This run uses the IHP SG13G2 PDK with a modified .lib file. The gates' delay, capacitance and power values were changed, so the results differ from those of the original IHP SG13G2. The other PDK files (.lef, .gds, wire RC) are unchanged.

`config.mk`:
```
export PLATFORM = ihp-sg13g2
export DESIGN_NAME = mux8_rr_arbiter
export DESIGN_NICKNAME = d
export VERILOG_FILES = /design/src/rtl/mux8_arb_pkg.sv /design/src/rtl/rr_pick8.sv /design/src/rtl/mux8_rr_arbiter.sv
export SDC_FILE = /design/constraint.sdc
export NUM_CORES = 1
export LEC_CHECK = 0
export BUFFER_PORTS_ARGS = -buffer_cell sg13g2_buf_2
export CAP_MARGIN = 20
export CORE_UTILIZATION = 55
export CTS_BUF_LIST = sg13g2_buf_8
export CTS_CLUSTER_SIZE = 8
export DETAILED_ROUTE_END_ITERATION = 12
export LIB_FILES = /design/modified/sg13g2_stdcell_typ_1p20V_25C.lib
export PLACE_DENSITY_LB_ADDON = 0.05
export SYNTH_ARGS = -nofsm -noshare
export SYNTH_HDL_FRONTEND = slang
export SYNTH_SLANG_ARGS = --single-unit
```
`constraint.sdc`:
```
create_clock -name clk -period 2.5 [get_ports clk]
set_input_delay 0.125 -clock clk [delete_from_list [all_inputs] [get_ports clk]]
set_output_delay 0.125 -clock clk [all_outputs]
set_load 0.05 [all_outputs]
```
`src/rtl/mux8_arb_pkg.sv`:
```
// Shared constants, state type and helpers for the 8-way round-robin mux arbiter.
package mux8_arb_pkg;

    localparam int unsigned N     = 8;
    localparam int unsigned SEL_W = 3;
    localparam int unsigned CNT_W = 5;

    typedef enum logic [0:0] {
        IDLE,
        GRANT
    } state_e;

    function automatic logic [N-1:0] onehot8(input logic [SEL_W-1:0] idx);
        logic [N-1:0] v;
        v      = '0;
        v[idx] = 1'b1;
        return v;
    endfunction

endpackage

```
`src/rtl/rr_pick8.sv`:
```
// Combinational round-robin pick: first set bit of (req & ~mask) searching from ptr upward,
// wrapping mod 8.
module rr_pick8
    import mux8_arb_pkg::*;
(
    input  logic [N-1:0]     req,
    input  logic [SEL_W-1:0] ptr,
    input  logic [N-1:0]     mask,
    output logic [SEL_W-1:0] idx,
    output logic             found
);

    logic [N-1:0]     eff;
    logic [2*N-1:0]   dbl;
    logic [N-1:0]     rot;
    logic [SEL_W-1:0] off;

    assign eff = req & ~mask;
    // Rotating the doubled vector right by ptr puts bit ptr at position 0.
    assign dbl = {eff, eff} >> ptr;
    assign rot = dbl[N-1:0];

    always_comb begin
        off = '0;
        for (int i = N - 1; i >= 0; i--) begin
            if (rot[i]) begin
                off = SEL_W'(i);
            end
        end
    end

    assign found = |rot;
    assign idx   = off + ptr;

endmodule

```
`src/rtl/mux8_rr_arbiter.sv`:
```
// Round-robin arbiter for a shared 8:1 mux: registered one-hot grant, binary select and a
// saturating hold counter with MAX_HOLD preemption unless lock is held.
module mux8_rr_arbiter
    import mux8_arb_pkg::*;
#(
    parameter int unsigned MAX_HOLD = 16
) (
    input  logic             clk,
    input  logic             reset,
    input  logic [N-1:0]     req,
    input  logic             lock,
    output logic [N-1:0]     gnt,
    output logic             gnt_valid,
    output logic [SEL_W-1:0] sel,
    output logic [CNT_W-1:0] hold_cnt
);

    localparam logic [CNT_W-1:0] HoldLast = CNT_W'(MAX_HOLD - 1);

    state_e           state_q, state_d;
    logic [N-1:0]     gnt_q, gnt_d;
    logic [SEL_W-1:0] sel_q, sel_d;
    logic [SEL_W-1:0] ptr_q, ptr_d;
    logic [CNT_W-1:0] cnt_q, cnt_d;

    logic [SEL_W-1:0] sel_next;
    logic [SEL_W-1:0] pick_ptr;
    logic [N-1:0]     pick_mask;
    logic [SEL_W-1:0] pick_idx;
    logic             pick_found;
    logic             release_own;
    logic             preempt;

    assign sel_next = sel_q + 1'b1;

    // While granted, the search starts just past the holder and skips it.
    assign pick_ptr  = (state_q == GRANT) ? sel_next : ptr_q;
    assign pick_mask = (state_q == GRANT) ? onehot8(sel_q) : '0;

    assign release_own = !req[sel_q];
    assign preempt     = (cnt_q >= HoldLast) && !lock && ((req & ~gnt_q) != '0);

    rr_pick8 u_pick (
        .req   (req),
        .ptr   (pick_ptr),
        .mask  (pick_mask),
        .idx   (pick_idx),
        .found (pick_found)
    );

    always_ff @(posedge clk or posedge reset) begin
        if (reset) begin
            state_q <= IDLE;
            gnt_q   <= '0;
            sel_q   <= '0;
            ptr_q   <= '0;
            cnt_q   <= '0;
        end else begin
            state_q <= state_d;
            gnt_q   <= gnt_d;
            sel_q   <= sel_d;
            ptr_q   <= ptr_d;
            cnt_q   <= cnt_d;
        end
    end

    always_comb begin
        state_d = state_q;
        gnt_d   = gnt_q;
        sel_d   = sel_q;
        ptr_d   = ptr_q;
        cnt_d   = cnt_q;
        unique case (state_q)
            IDLE: begin
                if (pick_found) begin
                    gnt_d   = onehot8(pick_idx);
                    sel_d   = pick_idx;
                    cnt_d   = '0;
                    state_d = GRANT;
                end
            end
            GRANT: begin
                if (release_own || preempt) begin
                    ptr_d = sel_next;
                    cnt_d = '0;
                    if (pick_found) begin
                        gnt_d = onehot8(pick_idx);
                        sel_d = pick_idx;
                    end else begin
                        // sel keeps the last owner so the mux select stays quiet
                        gnt_d   = '0;
                        state_d = IDLE;
                    end
                end else if (cnt_q != HoldLast) begin
                    cnt_d = cnt_q + 1'b1;
                end
            end
            default: begin
                state_d = IDLE;
            end
        endcase
    end

    always_comb begin
        gnt       = gnt_q;
        gnt_valid = |gnt_q;
        sel       = sel_q;
        hold_cnt  = cnt_q;
    end

endmodule

```
`ihp-sg13g2_excerpts/config.mk`:
```
# Excerpt of ihp-sg13g2/config.mk
# A value set with ?= is a default, which the design's own settings replace.
export DONT_USE_CELLS += \
sg13g2_lgcp_1 \
sg13g2_sighold \
sg13g2_slgcp_1 \
sg13g2_dfrbp_2
export CORE_MARGIN ?= 17.5
export PLACE_DENSITY ?= 0.65
export MIN_ROUTING_LAYER    ?= Metal2
export MAX_ROUTING_LAYER    ?= Metal5
```
`ihp-sg13g2_excerpts/tech.lef`:
```
# Excerpt of ihp-sg13g2/lef/sg13g2_tech.lef
LAYER Metal2
  TYPE ROUTING ;
  DIRECTION VERTICAL ;
  PITCH 0.48 ;
  WIDTH 0.20 ;
END Metal2
LAYER Metal3
  TYPE ROUTING ;
  DIRECTION HORIZONTAL ;
  PITCH 0.42 ;
  WIDTH 0.20 ;
END Metal3
LAYER Metal4
  TYPE ROUTING ;
  DIRECTION VERTICAL ;
  PITCH 0.48 ;
  WIDTH 0.20 ;
END Metal4
LAYER Metal5
  TYPE ROUTING ;
  DIRECTION HORIZONTAL ;
  PITCH 0.42 ;
  WIDTH 0.20 ;
END Metal5
# Excerpt of ihp-sg13g2/lef/sg13g2_stdcell.lef
SITE CoreSite
  CLASS CORE ;
  SIZE 0.48 BY 3.78 ;
END CoreSite
```
`ihp-sg13g2_excerpts/setRC.tcl`:
```
# Excerpt of ihp-sg13g2/setRC.tcl
# Resistance in kohm and capacitance in pF, per um of wire. Final timing uses extracted values instead.
set_layer_rc -layer Metal2 -resistance 2.53519E-03 -capacitance 1.69121E-04
set_layer_rc -layer Metal3 -resistance 1.54329E-03 -capacitance 1.82832E-04
set_layer_rc -layer Metal4 -resistance 6.31424E-04 -capacitance 1.66454E-04
set_layer_rc -layer Metal5 -resistance 6.84051E-04 -capacitance 8.57431E-05
set_wire_rc -signal -resistance 2.07259E-03 -capacitance 1.73072E-04
set_wire_rc -clock -resistance 2.48603E-03 -capacitance 1.44812E-04
```
`ihp-sg13g2_excerpts/modified/cells.lib`:
```
/* modified .lib (not the original values) */
/* An excerpt, not the whole library; the values are the modified ones that the flow read. It holds,
   for a selection of cell families, the type with the most instances after synthesis (run 1). Some
   cells of the worst setup path after layout (run 1) are included. Some of that path's arcs have
   their delay table, with only the index points near the path's slews and loads. Of an arc's
   conditions, only those that set its delay on the path are kept. Further tables are examples, with
   their first few index points only. Everything else is left out. */
/* /design/modified/sg13g2_stdcell_typ_1p20V_25C.lib (modified) */
library (sg13g2_stdcell_typ_1p20V_25C) {
  delay_model : table_lookup;
  capacitive_load_unit (1,pf);
  leakage_power_unit : "1pW";
  time_unit : "1ns";
  voltage_unit : "1V";
  input_threshold_pct_fall : 50;
  input_threshold_pct_rise : 50;
  nom_voltage : 1.2;
  output_threshold_pct_fall : 50;
  output_threshold_pct_rise : 50;
  slew_lower_threshold_pct_fall : 20;
  slew_lower_threshold_pct_rise : 20;
  slew_upper_threshold_pct_fall : 80;
  slew_upper_threshold_pct_rise : 80;
  power_lut_template (POWER_7x7ds1) {
    variable_1 : input_transition_time;
    variable_2 : total_output_net_capacitance;
  }
  lu_table_template (TIMING_DELAY_7x7ds1) {
    variable_1 : input_net_transition;
    variable_2 : total_output_net_capacitance;
  }
  power_lut_template (passive_POWER_7x1ds1) {
    variable_1 : input_transition_time;
  }
  cell (sg13g2_a21o_1) {
    area : 12.7008;
    pin (X) {
      direction : "output";
      function : "((A1*A2)+B1)";
      max_capacitance : 0.3;
      timing () {
        related_pin : "A2";
        timing_sense : positive_unate;
        timing_type : combinational;
        when : "!B1";
        cell_rise (TIMING_DELAY_7x7ds1) {
          index_1 ("0.0186, 0.0966, 0.174, 0.3294");
          index_2 ("0.001, 0.0234, 0.039, 0.0648");
          values ( \
            "0.0592836, 0.108695, 0.139428, 0.18974", \
            "0.0825377, 0.132245, 0.162977, 0.213341", \
            "0.0995197, 0.149994, 0.180776, 0.231225", \
            "0.125139, 0.176992, 0.20777, 0.25816" \
          );
        }
      }
    }
    pin (A1) {
      direction : "input";
      capacitance : 0.00263605;
    }
    pin (A2) {
      direction : "input";
      capacitance : 0.00272312;
    }
    pin (B1) {
      direction : "input";
      capacitance : 0.00255268;
    }
  }
  cell (sg13g2_a21oi_1) {
    area : 9.072;
    cell_leakage_power : 249.56;
    pin (Y) {
      direction : "output";
      function : "!((A1*A2)+B1)";
      max_capacitance : 0.3;
    }
    pin (A1) {
      direction : "input";
      capacitance : 0.0029235;
    }
    pin (A2) {
      direction : "input";
      capacitance : 0.00295801;
    }
    pin (B1) {
      direction : "input";
      capacitance : 0.00279194;
    }
  }
  cell (sg13g2_and2_1) {
    area : 9.072;
    cell_leakage_power : 206.415;
    pin (X) {
      direction : "output";
      function : "(A*B)";
      max_capacitance : 0.3;
      timing () {
        related_pin : "A";
        timing_sense : positive_unate;
        timing_type : combinational;
        cell_rise (TIMING_DELAY_7x7ds1) {
          index_1 ("0.0186, 0.0966");
          index_2 ("0.001, 0.0234, 0.039");
          values ( \
            "0.0404415, 0.0824, 0.109059", \
            "0.0600772, 0.102629, 0.129242" \
          );
        }
      }
    }
    pin (A) {
      direction : "input";
      capacitance : 0.00340703;
    }
    pin (B) {
      direction : "input";
      capacitance : 0.0033984;
    }
  }
  cell (sg13g2_buf_1) {
    area : 7.2576;
    cell_leakage_power : 152.237;
    pin (X) {
      direction : "output";
      function : "A";
      max_capacitance : 0.3;
    }
    pin (A) {
      direction : "input";
      capacitance : 0.00258026;
    }
  }
  cell (sg13g2_buf_2) {
    area : 9.072;
    pin (X) {
      direction : "output";
      function : "A";
      max_capacitance : 0.6;
      timing () {
        related_pin : "A";
        timing_sense : positive_unate;
        timing_type : combinational;
        cell_rise (TIMING_DELAY_7x7ds1) {
          index_1 ("0.0966, 0.174, 0.3294");
          index_2 ("0.0468, 0.078, 0.1296");
          values ( \
            "0.168017, 0.212609, 0.285948", \
            "0.194238, 0.238897, 0.312327", \
            "0.234311, 0.278244, 0.351246" \
          );
        }
      }
    }
    pin (A) {
      direction : "input";
      capacitance : 0.00298596;
    }
  }
  cell (sg13g2_dfrbpq_1) {
    area : 48.9888;
    cell_leakage_power : 1082.29;
    pin (Q) {
      direction : "output";
      function : "IQ";
      max_capacitance : 0.3;
      timing () {
        related_pin : "CLK";
        timing_sense : non_unate;
        timing_type : rising_edge;
        cell_rise (TIMING_DELAY_7x7ds1) {
          index_1 ("0.0186, 0.0966");
          index_2 ("0.001, 0.0234, 0.039, 0.0648");
          values ( \
            "0.110982, 0.157305, 0.188059, 0.239087", \
            "0.137657, 0.184388, 0.215225, 0.265999" \
          );
        }
      }
    }
    pin (CLK) {
      direction : "input";
      capacitance : 0.00271429;
      internal_power () {
        rise_power (passive_POWER_7x1ds1) {
          index_1 ("0.0186, 0.0966");
          values ( \
            "0.0220936, 0.021321" \
          );
        }
      }
    }
    pin (D) {
      direction : "input";
      capacitance : 0.00139123;
    }
    pin (RESET_B) {
      direction : "input";
      capacitance : 0.00498493;
    }
    ff (IQ,IQN) {
      clear : "RESET_B'";
      clocked_on : "CLK";
      next_state : "D";
    }
  }
  cell (sg13g2_inv_1) {
    area : 5.4432;
    cell_leakage_power : 124.116;
    pin (Y) {
      direction : "output";
      function : "!(A)";
      max_capacitance : 0.3;
      timing () {
        related_pin : "A";
        timing_sense : negative_unate;
        timing_type : combinational;
        cell_rise (TIMING_DELAY_7x7ds1) {
          index_1 ("0.0186, 0.0966, 0.174");
          index_2 ("0.001, 0.0234, 0.039");
          values ( \
            "0.0197421, 0.081501, 0.123012", \
            "0.0382401, 0.122284, 0.165448", \
            "0.0474809, 0.154589, 0.202788" \
          );
        }
      }
    }
    pin (A) {
      direction : "input";
      capacitance : 0.00369901;
    }
  }
  cell (sg13g2_mux2_1) {
    area : 18.144;
    cell_leakage_power : 697.139;
    pin (X) {
      direction : "output";
      function : "(!S*A0)+(S*A1)";
      max_capacitance : 0.3;
      timing () {
        related_pin : "S";
        timing_sense : negative_unate;
        timing_type : combinational;
        when : "(A0 * !A1)";
        cell_fall (TIMING_DELAY_7x7ds1) {
          index_1 ("0.0186, 0.0966, 0.174, 0.3294");
          index_2 ("0.001, 0.0234, 0.039");
          values ( \
            "0.0859363, 0.126904, 0.149303", \
            "0.106635, 0.147558, 0.170033", \
            "0.119825, 0.160675, 0.183242", \
            "0.138745, 0.179653, 0.202158" \
          );
        }
      }
    }
    pin (A0) {
      direction : "input";
      capacitance : 0.00383716;
    }
    pin (A1) {
      direction : "input";
      capacitance : 0.00398076;
    }
    pin (S) {
      direction : "input";
      capacitance : 0.00696943;
    }
  }
  cell (sg13g2_nand2_1) {
    area : 7.2576;
    cell_leakage_power : 135.68;
    pin (Y) {
      direction : "output";
      function : "!(A*B)";
      max_capacitance : 0.3;
      internal_power () {
        related_pin : "B";
        rise_power (POWER_7x7ds1) {
          index_1 ("0.0186, 0.0966, 0.174");
          index_2 ("0.001, 0.0234");
          values ( \
            "0.00274295, 0.00295042", \
            "0.00252844, 0.002759", \
            "0.00269203, 0.00267228" \
          );
        }
      }
    }
    pin (A) {
      direction : "input";
      capacitance : 0.00320338;
    }
    pin (B) {
      direction : "input";
      capacitance : 0.00330571;
    }
  }
  cell (sg13g2_nand4_1) {
    area : 10.8864;
    pin (Y) {
      direction : "output";
      function : "!(A*B*C*D)";
      max_capacitance : 0.3;
      timing () {
        related_pin : "D";
        timing_sense : negative_unate;
        timing_type : combinational;
        cell_fall (TIMING_DELAY_7x7ds1) {
          index_1 ("0.0186, 0.0966");
          index_2 ("0.001, 0.0234, 0.039");
          values ( \
            "0.0564103, 0.177405, 0.260739", \
            "0.0739799, 0.19719, 0.280769" \
          );
        }
      }
    }
    pin (A) {
      direction : "input";
      capacitance : 0.00318684;
    }
    pin (B) {
      direction : "input";
      capacitance : 0.00334148;
    }
    pin (C) {
      direction : "input";
      capacitance : 0.00336227;
    }
    pin (D) {
      direction : "input";
      capacitance : 0.00332927;
    }
  }
  cell (sg13g2_nor2_1) {
    area : 7.2576;
    cell_leakage_power : 166.676;
    pin (Y) {
      direction : "output";
      function : "!(A+B)";
      max_capacitance : 0.3;
    }
    pin (A) {
      direction : "input";
      capacitance : 0.00322312;
    }
    pin (B) {
      direction : "input";
      capacitance : 0.0030942;
    }
  }
  cell (sg13g2_nor4_1) {
    area : 10.8864;
    pin (Y) {
      direction : "output";
      function : "!(A+B+C+D)";
      max_capacitance : 0.3;
      timing () {
        related_pin : "B";
        timing_sense : negative_unate;
        timing_type : combinational;
        cell_rise (TIMING_DELAY_7x7ds1) {
          index_1 ("0.0186, 0.0966");
          index_2 ("0.001, 0.0234");
          values ( \
            "0.0721325, 0.24558", \
            "0.0884227, 0.26267" \
          );
        }
      }
    }
    pin (A) {
      direction : "input";
      capacitance : 0.00316595;
    }
    pin (B) {
      direction : "input";
      capacitance : 0.00318318;
    }
    pin (C) {
      direction : "input";
      capacitance : 0.00315067;
    }
    pin (D) {
      direction : "input";
      capacitance : 0.00300255;
    }
  }
  cell (sg13g2_o21ai_1) {
    area : 9.072;
    cell_leakage_power : 174.763;
    pin (Y) {
      direction : "output";
      function : "!((A1+A2)*B1)";
      max_capacitance : 0.3;
      timing () {
        related_pin : "A2";
        timing_sense : negative_unate;
        timing_type : combinational;
        cell_rise (TIMING_DELAY_7x7ds1) {
          index_1 ("0.0966, 0.174");
          index_2 ("0.001, 0.0234");
          values ( \
            "0.0536174, 0.153715", \
            "0.0662106, 0.174945" \
          );
        }
      }
      internal_power () {
        related_pin : "B1";
        rise_power (POWER_7x7ds1) {
          index_1 ("0.0186, 0.0966, 0.174");
          index_2 ("0.001, 0.0234");
          values ( \
            "0.00205411, 0.00267701", \
            "0.00186809, 0.00239073", \
            "0.00204793, 0.00221528" \
          );
        }
      }
    }
    pin (A1) {
      direction : "input";
      capacitance : 0.0047876;
    }
    pin (A2) {
      direction : "input";
      capacitance : 0.00474365;
    }
    pin (B1) {
      direction : "input";
      capacitance : 0.00455767;
    }
  }
  cell (sg13g2_or2_1) {
    area : 9.072;
    cell_leakage_power : 176.938;
    pin (X) {
      direction : "output";
      function : "(A+B)";
      max_capacitance : 0.3;
      timing () {
        related_pin : "A";
        timing_sense : positive_unate;
        timing_type : combinational;
        cell_rise (TIMING_DELAY_7x7ds1) {
          index_1 ("0.0186, 0.0966");
          index_2 ("0.001, 0.0234");
          values ( \
            "0.030438, 0.0660641", \
            "0.0505064, 0.0864151" \
          );
        }
      }
    }
    pin (A) {
      direction : "input";
      capacitance : 0.00241938;
    }
    pin (B) {
      direction : "input";
      capacitance : 0.00225118;
    }
  }
  cell (sg13g2_xnor2_1) {
    area : 14.5152;
    cell_leakage_power : 446.016;
    pin (Y) {
      direction : "output";
      function : "!(A^B)";
      max_capacitance : 0.3;
      timing () {
        related_pin : "B";
        timing_sense : non_unate;
        timing_type : combinational;
        cell_rise (TIMING_DELAY_7x7ds1) {
          index_1 ("0.0966, 0.174");
          index_2 ("0.001, 0.0234");
          values ( \
            "0.0407371, 0.11676", \
            "0.050321, 0.135268" \
          );
        }
      }
    }
    pin (A) {
      direction : "input";
      capacitance : 0.00663371;
    }
    pin (B) {
      direction : "input";
      capacitance : 0.00600421;
    }
  }
}
```
The following results are with the modified .lib, not the original.
==> Cells and area after synthesis (run 1), for the excerpt's cell types <==
{ "synth_cell_usage": {"columns": ["cell_type", "count", "area_um2"], "rows": [
  ["nand2_1", 31, 225.0],
  ["o21ai_1", 28, 254.0],
  ["dfrbpq_1", 20, 979.8],
  ["inv_1", 19, 103.4],
  ["a21oi_1", 18, 163.3],
  ["nor2_1", 17, 123.4],
  ["mux2_1", 11, 199.6],
  ["and2_1", 10, 90.7],
  ["nand4_1", 8, 87.1],
  ["a21o_1", 6, 76.2],
  ["nor4_1", 6, 65.3],
  ["or2_1", 6, 54.4],
  ["xnor2_1", 5, 72.6],
  ["buf_1", 5, 36.3],
  ["buf_2", 3, 27.2],
  ["other types (18)", 109, 1360.2],
  ["total", 302, 3918.5]
]} }

==> Slew, load and delay along the final worst setup path (run 1) <==
With extracted wires. A load is pins plus wire; the timer also models wire resistance, so a delay can differ from the table's value at that load.
{ "layout_path_start": {"kind": "register to register", "launch_clock_arrival_ns": 0.1445} }
{ "layout_arcs": {"columns": ["cell_type", "arc", "edges", "input_wire_delay_ns", "in_slew_ns", "load_pF", "cell_delay_ns", "out_arrival_ns"], "rows": [
  ["dfrbpq_1", "CLK to Q", "rise to rise", 0.0000, 0.0243, 0.0342, 0.1802, 0.3246],
  ["buf_2", "A to X", "rise to rise", 0.0004, 0.1022, 0.0509, 0.1755, 0.5006],
  ["xnor2_1", "B to Y", "rise to rise", 0.0005, 0.1128, 0.0230, 0.1190, 0.6201],
  ["a21o_1", "A2 to X", "rise to rise", 0.0002, 0.1166, 0.0367, 0.1627, 0.7830],
  ["buf_1", "A to X", "rise to rise", 0.0005, 0.1100, 0.0374, 0.1956, 0.9790],
  ["mux2_1", "S to X", "rise to fall", 0.0005, 0.1610, 0.0126, 0.1387, 1.1182],
  ["nor4_1", "B to Y", "fall to rise", 0.0001, 0.0388, 0.0058, 0.1134, 1.2318],
  ["a21oi_1", "B1 to Y", "rise to fall", 0.0001, 0.1034, 0.0186, 0.0745, 1.3063],
  ["o21ai_1", "A2 to Y", "fall to rise", 0.0002, 0.1106, 0.0171, 0.1289, 1.4355],
  ["a21o_1", "A2 to X", "rise to rise", 0.0001, 0.1233, 0.0107, 0.1101, 1.5457],
  ["mux2_1", "A0 to X", "rise to rise", 0.0000, 0.0404, 0.0099, 0.0714, 1.6171],
  ["nand4_1", "D to Y", "rise to fall", 0.0001, 0.0349, 0.0295, 0.2141, 1.8314],
  ["o21ai_1", "A1 to Y", "fall to rise", 0.0003, 0.2333, 0.0038, 0.0895, 1.9211]
]} }
{ "layout_path_end": {"t_arrival_ns": 1.9212, "required_time_ns": 2.5577, "path_slack_ns": 0.6365} }

The following results are with the modified .lib, not the original.
==> impl_metrics.ini, run 1 <==
[status]
status = finished, final reports clean

[die]
die_w_um = 119
tapCellCount = 0
die_height_um = 119
row_count = 21
start_util = 0.588
core_area_um2 = 6670
ioPinCount = 28
design.die.area_um2 = 14300

[sta]
slew_headroom = 0.868
tns_ns = 0
drv_slew = 0
fin_crit_sh = 0.745
period_needed_ns = 1.86
tightest_slew_ns = 0.331
drv_fanout = 0
fin_worst_skew_ns = 0.00168
finalSetupViolations = 0
fmax_ghz = 0.537
hold_viol_final = 0
rsz0062_at_grt = false

[synthesis]
syn-num-nets = 313
synth_cells = 302
syn_avg_cell_area_um2 = 13.0
synth_seq_cells = 20
synth_area_um2 = 3920
yosysUniqueCellTypes = 33
seq_area_frac_synth = 0.250
ys_warn_count = 1
ys.flop_type = dfrbpq_1

[placement]
portBuffers = 27
dpl.hpwl_mm = 7.07
postPlaceCellArea_um2 = 4120
routabilityCongestion = 0.486
dp_cells = 334

[global_routing]
grt_usage = 0.0863
antenna_found_initial = 0
grt_pass1_wl_mm = 14.0
grt_max_degree = 9
grt_pass1_vias = 2318
grt_overflow_total = 0

[clock_network]
tritoncts = built
postCtsSetupRepairBufs = 0
cts_sinks = 20
htreeDepth = 2
clk_pin_slew_ns = 0.03
holdBufCountCts = 0
cts_buffer_depth = 2
root_buffer = buf_8
cts_buffers = 5
post_cts_resized = 0
clk_latency_ns = 0.15

[cells_and_area]
fillers = 376
antenna-diode-count = 0
multi_input_area_um2 = 2640
drive_gt1_frac = 0.109
seq_area_um2 = 980
post-route-cell-area_um2 = 4240
mostFrequentLayoutCell = nand2_1
layout.cells.non_filler = 339
final_cell_mix = 31 x nand2_1, 28 x o21ai_1, 28 x buf_2, 20 x dfrbpq_1
area_growth_pct = 8.10
final_nets = 352

[route]
vias_per_cell = 7.06
drt_first_pass_iters = 4
wirelength_mm = 8.72
vias = 2393
wire_per_inst_um = 25.7
ant_nets = 0
drc = 0
drt_iter0_drc = 137

[critical_path]
end_kind = flip-flop
cp.arrival_ns = 1.92
critPathSlowestCell = nand4_1
crit_required_ns = 2.56
crit_fanout = 8
rr_endpoint = gnt[5]$_DFFE_PP0P_
path_class = flip-flop to flip-flop
path_cells = buf_2, xnor2_1, a21o_1, buf_1, mux2_1, nor4_1, a21oi_1, o21ai_1, a21o_1, mux2_1, nand4_1, o21ai_1
worst-r2r-cell-count = 12
crit_path_max_incr_delay_ns = 0.21
r2r_slack_ns = 0.64
critPathLaunchType = flip-flop
rr_startpoint = sel[0]$_DFFE_PP0P_

[pwr]
seqPwrFrac = 0.321
clkPwrFrac = 0.071
p_switching_mw = 1.41
vdd_drop_max_mv = 14.3
pwr-share-comb = 0.608
p_int_mw = 2.52
power.share.switching = 0.360
power.leakage_nw = 330
power_density_nw_per_um2 = 928
power_mw = 3.93

[run]
cap_violations = 0

[worst_hold_path]
hp-class = input port to flip-flop
min_to = state_q$_DFF_PP0_
hp-start = lock
hold_path_depth = 4
## registers in the layout, summed over array words and instances (netlist names)
register  cells
gnt           8
state_q       1
ptr_q         3
hold_cnt      5
sel           3
## synthesized netlist by cell type, types with 10 or more instances
cell type  instances  area (um2)
inv_1             19         103
and2_1            10        90.7
nand2b_1          15         136
nor2_1            17         123
nand3_1           17         154
a221oi_1          10         145
mux2_1            11         200
dfrbpq_1          20         980
o21ai_1           28         254
nand2_1           31         225
a22oi_1           15         163
a21oi_1           18         163
## layer usage
metal | global-route usage | wire length, um
Metal2 | 0.206 | 4130
Metal4 | 0 | 492
Metal3 | 0.146 | 4100
Metal5 | 0 | 0
## worst max path at each step
stage	startpoint	to	slack (ns)	cells after the start
2_1_floorplan	sel[1]$_DFFE_PP0P_	gnt[4]$_DFFE_PP0P_	0.97	13
3_3_place_gp	sel[0]$_DFFE_PP0P_	gnt[4]$_DFFE_PP0P_	0.73	12
3_5_place_dp	sel[0]$_DFFE_PP0P_	gnt[5]$_DFFE_PP0P_	0.68	12
4_1_cts	sel[0]$_DFFE_PP0P_	gnt[5]$_DFFE_PP0P_	0.67	12
5_1_grt	sel[0]$_DFFE_PP0P_	gnt[6]$_DFFE_PP0P_	0.49	12
6_report	sel[0]$_DFFE_PP0P_	gnt[5]$_DFFE_PP0P_	0.64	12
## through the flow
| stage | setup WS, ns | hold slack (ns) | utilization |
|---|---|---|---|
| floorplan | 0.966 | 0.215 | - |
| global placement | 0.727 | 0.198 | 0.618 |
| detailed placement | 0.675 | 0.197 | 0.618 |
| CTS | 0.668 | 0.194 | 0.635 |
| global route | 0.487 | 0.215 | 0.635 |
| finish | 0.636 | 0.199 | 0.635 |
## power by group through the flow
stage,Sequential (mW),Combinational (mW),Clock [mW]
2_1_floorplan,1.35,1.93,0
3_3_place_gp,1.27,2.33,0
3_5_place_dp,1.27,2.35,0
4_1_cts,1.26,2.36,0.286
5_1_grt,1.28,2.56,0.298
6_report,1.26,2.39,0.280
## layout make-up
cell class / instances / area share
multi-input cells: 248 / 0.624
flip-flops and latches: 20 / 0.231
repair buffers: 47 / 0.0925
clock buffers: 5 / 0.0278
inverters: 19 / 0.0244
## critical path, delay by kind of cell (launching register included)
kind                      cells  cell delay [ns]
AOI/OAI and AO/OA             5             0.56
muxes                         2             0.21
xor gates and xnor gates      1             0.12
and+or+nand+nor               2             0.32
DFF                           1             0.18
buffers and inverters         2             0.38
## logic make-up after synthesis
family / share of synthesized area
AO/OA/AOI/OAI: 0.212
XOR/XNOR: 0.0185
flip-flops: 0.250
AND/OR/NAND/NOR: 0.354
multiplexers: 0.0898
buffers and inverters: 0.0755
(Power assumes the default switching activity.)
==> run 2: changes to the inputs <==
--- a/config.mk
+++ b/config.mk
@@ -5,6 +5,7 @@
 export SDC_FILE = /design/constraint.sdc
 export NUM_CORES = 1
 export LEC_CHECK = 0
+export ABC_AREA = 1
 export BUFFER_PORTS_ARGS = -buffer_cell sg13g2_buf_2
 export CAP_MARGIN = 20
 export CORE_UTILIZATION = 55
==> constraint.sdc (replaced) <==
create_clock -name clk -period 1.75 [get_ports clk]
set_input_delay 0.0875 -clock clk [delete_from_list [all_inputs] [get_ports clk]]
set_output_delay 0.0875 -clock clk [all_outputs]
set_load 0.05 [all_outputs]
The following results are with the modified .lib, not the original.
==> run 2 against run 1 <==
Effect of this change:
- flip-flop and latch count is the same
- register-to-register slack lost 0.40 ns
- utilization grew 0.97 points
- fmax grew 23%
- setup slack lost 0.40 ns
- clock skew grew 0.00057 ns
==> impl_metrics.ini, run 2 <==
[global_routing]
metal2_usage = 0.192
grt_pass1_vias = 1757
grt_usage = 0.0730
grt-busiest-layer = Metal2
grt_overflow_total = 0
metal3_usage = 0.110
grt_pass1_wl_mm = 10.1
grtUsagemetal4 = 0
antenna_found_initial = 0
grt_max_degree = 9

[placement]
dpl.hpwl_mm = 5.05
portBuffers = 27
postPlaceCellArea_um2 = 3350
routabilityCongestion = 0.466

[clock_network]
root_buffer = buf_8
htreeDepth = 2
cts_buffers = 5
post_cts_resized = 0
postCtsSetupRepairBufs = 0
clk_pin_slew_ns = 0.03
cts_sinks = 20
cts_buffer_depth = 2
tritoncts = built
clk_latency_ns = 0.14
holdBufCountCts = 0

[critical_path]
crit_fanout = 8
path_cells = buf_1, nor2_1, a21oi_2, buf_1, nand3_1, nand3_1, and2_1, and2_1, nand2_2, nand3_1, nor2b_2, nor2b_1, nor2b_2, xnor2_1, nand3_1, nand2_1
crit_path_max_incr_delay_ns = 0.18
crit_top_cell = nand3_1
critPathLaunchType = flip-flop
end_kind = flip-flop
critPathSlowestCell = dfrbpq_1
cp.arrival_ns = 1.57
crit_required_ns = 1.81
path_class = flip-flop to flip-flop

[sta]
period_needed_ns = 1.51
fmax_ghz = 0.662
rsz0062_at_grt = false
finalSetupViolations = 0
fin_worst_skew_ns = 0.00225
tightest_slew_ns = 0.232
fin_crit_sh = 0.863
drv_slew = 0
hold_viol_final = 0
tns_ns = 0
drv_fanout = 0
slew_headroom = 0.907

[cells_and_area]
area_growth_pct = 11.2
fillers = 316
largest_reg_flops = 8
antenna-diode-count = 0
final_cell_mix = 62 x nand2_1, 30 x nand3_1, 28 x nor2_1, 27 x buf_2, 26 x inv_1
final_nets = 313
post-route-cell-area_um2 = 3470
mostFrequentLayoutCell = nand2_1
drive_gt1_frac = 0.197

[route]
ant_nets = 0
wirelength_mm = 6.10
vias = 1742
drc = 0
drt_first_pass_iters = 4
wire_per_inst_um = 20.3
drt_iter0_drc = 137
wl_metal3_mm = 2.57
wl_metal4_um = 239
wl_metal2_mm = 3.25
vias_per_cell = 5.81

[synthesis]
seq_area_frac_synth = 0.314
yosysMostFrequentCell = nand2_1
netlist_top_cells_count = 62 x nand2_1, 30 x nand3_1, 28 x nor2_1
syn_avg_cell_area_um2 = 11.9
yosysUniqueCellTypes = 27
synth_cells = 262
syn-num-nets = 273
synth_top_cell_area_share = 0.314
synth_top_area_cell = dfrbpq_1
yosys-top-cells-area = dfrbpq_1 31%, nand2_1 14%, nand3_1 8.7%
synth_area_um2 = 3120
ys_warn_count = 1
ys.flop_type = dfrbpq_1
synth_seq_cells = 20

[die]
die_w_um = 110
row_count = 19
ioPinCount = 28
core_area_um2 = 5380
start_util = 0.580
design.die.area_um2 = 12200
die_height_um = 110
tapCellCount = 0

[worst_hold_path]
hp-class = input port to flip-flop

[run]
cap_violations = 0

[status]
status = finished, final reports clean
-- run 2: kinds of logic (layout without fill, tap and decap cells) --
kind of cell	Yosys count	count (layout)	synth area share
flip-flops	20	20	0.314
XOR/XNOR	8	8	0.0372
AO/OA/AOI/OAI	31	31	0.104
buffers and inverters	32	70	0.0785
AND/OR/NAND/NOR	171	171	0.467
-- run 2: final timing paths --
kind | from | endpoint | slack (ns) | cells past startpoint
worst max-delay path | state_q$_DFF_PP0_ | gnt[0]$_DFFE_PP0P_ | 0.24 | 16
worst min-delay path | lock | state_q$_DFF_PP0_ | 0.17 | 5
worst max register to register | state_q$_DFF_PP0_ | gnt[0]$_DFFE_PP0P_ | 0.24 | 16
worst min register to register | ptr_q[2]$_DFFE_PP0P_ | ptr_q[2]$_DFFE_PP0P_ | 0.20 | 2
max in group asynchronous | reset | ptr_q[1]$_DFFE_PP0P_ | 1.26 | 3
min in group asynchronous | reset | hold_cnt[0]$_DFFE_PP0P_ | 0.20 | 2
-- run 2: critical path: cells and delay by family, from the launching register on --
kind                      cells  cell delay, ns
DFF                           1            0.18
xor gates and xnor gates      1            0.12
buffers and inverters         2            0.34
and+or+nand+nor              12            0.72
AOI/OAI and AO/OA             1            0.07
-- run 2: area by class of cell --
| type | instances | area [um2] | share of cell area |
|---|---|---|---|
| Inverter | 28 | 160 | 0.0460 |
| Timing Repair Buffer | 37 | 318 | 0.0915 |
| Sequential cell | 20 | 980 | 0.282 |
| Multi-Input combinational cell | 210 | 1890 | 0.546 |
| Clock buffer | 5 | 118 | 0.0340 |
-- run 2: metrics by stage --
stage                     worst slack (ns)  utilization  hold slack (ns)  std cells
final                                0.240        0.645            0.173        300
after global routing                0.0838        0.645            0.187        300
after CTS                            0.257        0.645            0.163        300
after detailed placement             0.264        0.623            0.194        295
after global placement               0.314        0.623            0.193        295
after floorplan                      0.438            -            0.184        262
-- run 2: layer usage --
metal	vias to the layer above	share of wire
Metal5	-	0.0061
Metal4	4	0.039
Metal1	941	-
Metal3	39	0.42
Metal2	758	0.53
Power of run 2 is left out: the tool's default activity adds up to more than one toggle a clock period on the data nets, which glitch-free logic cannot reach.
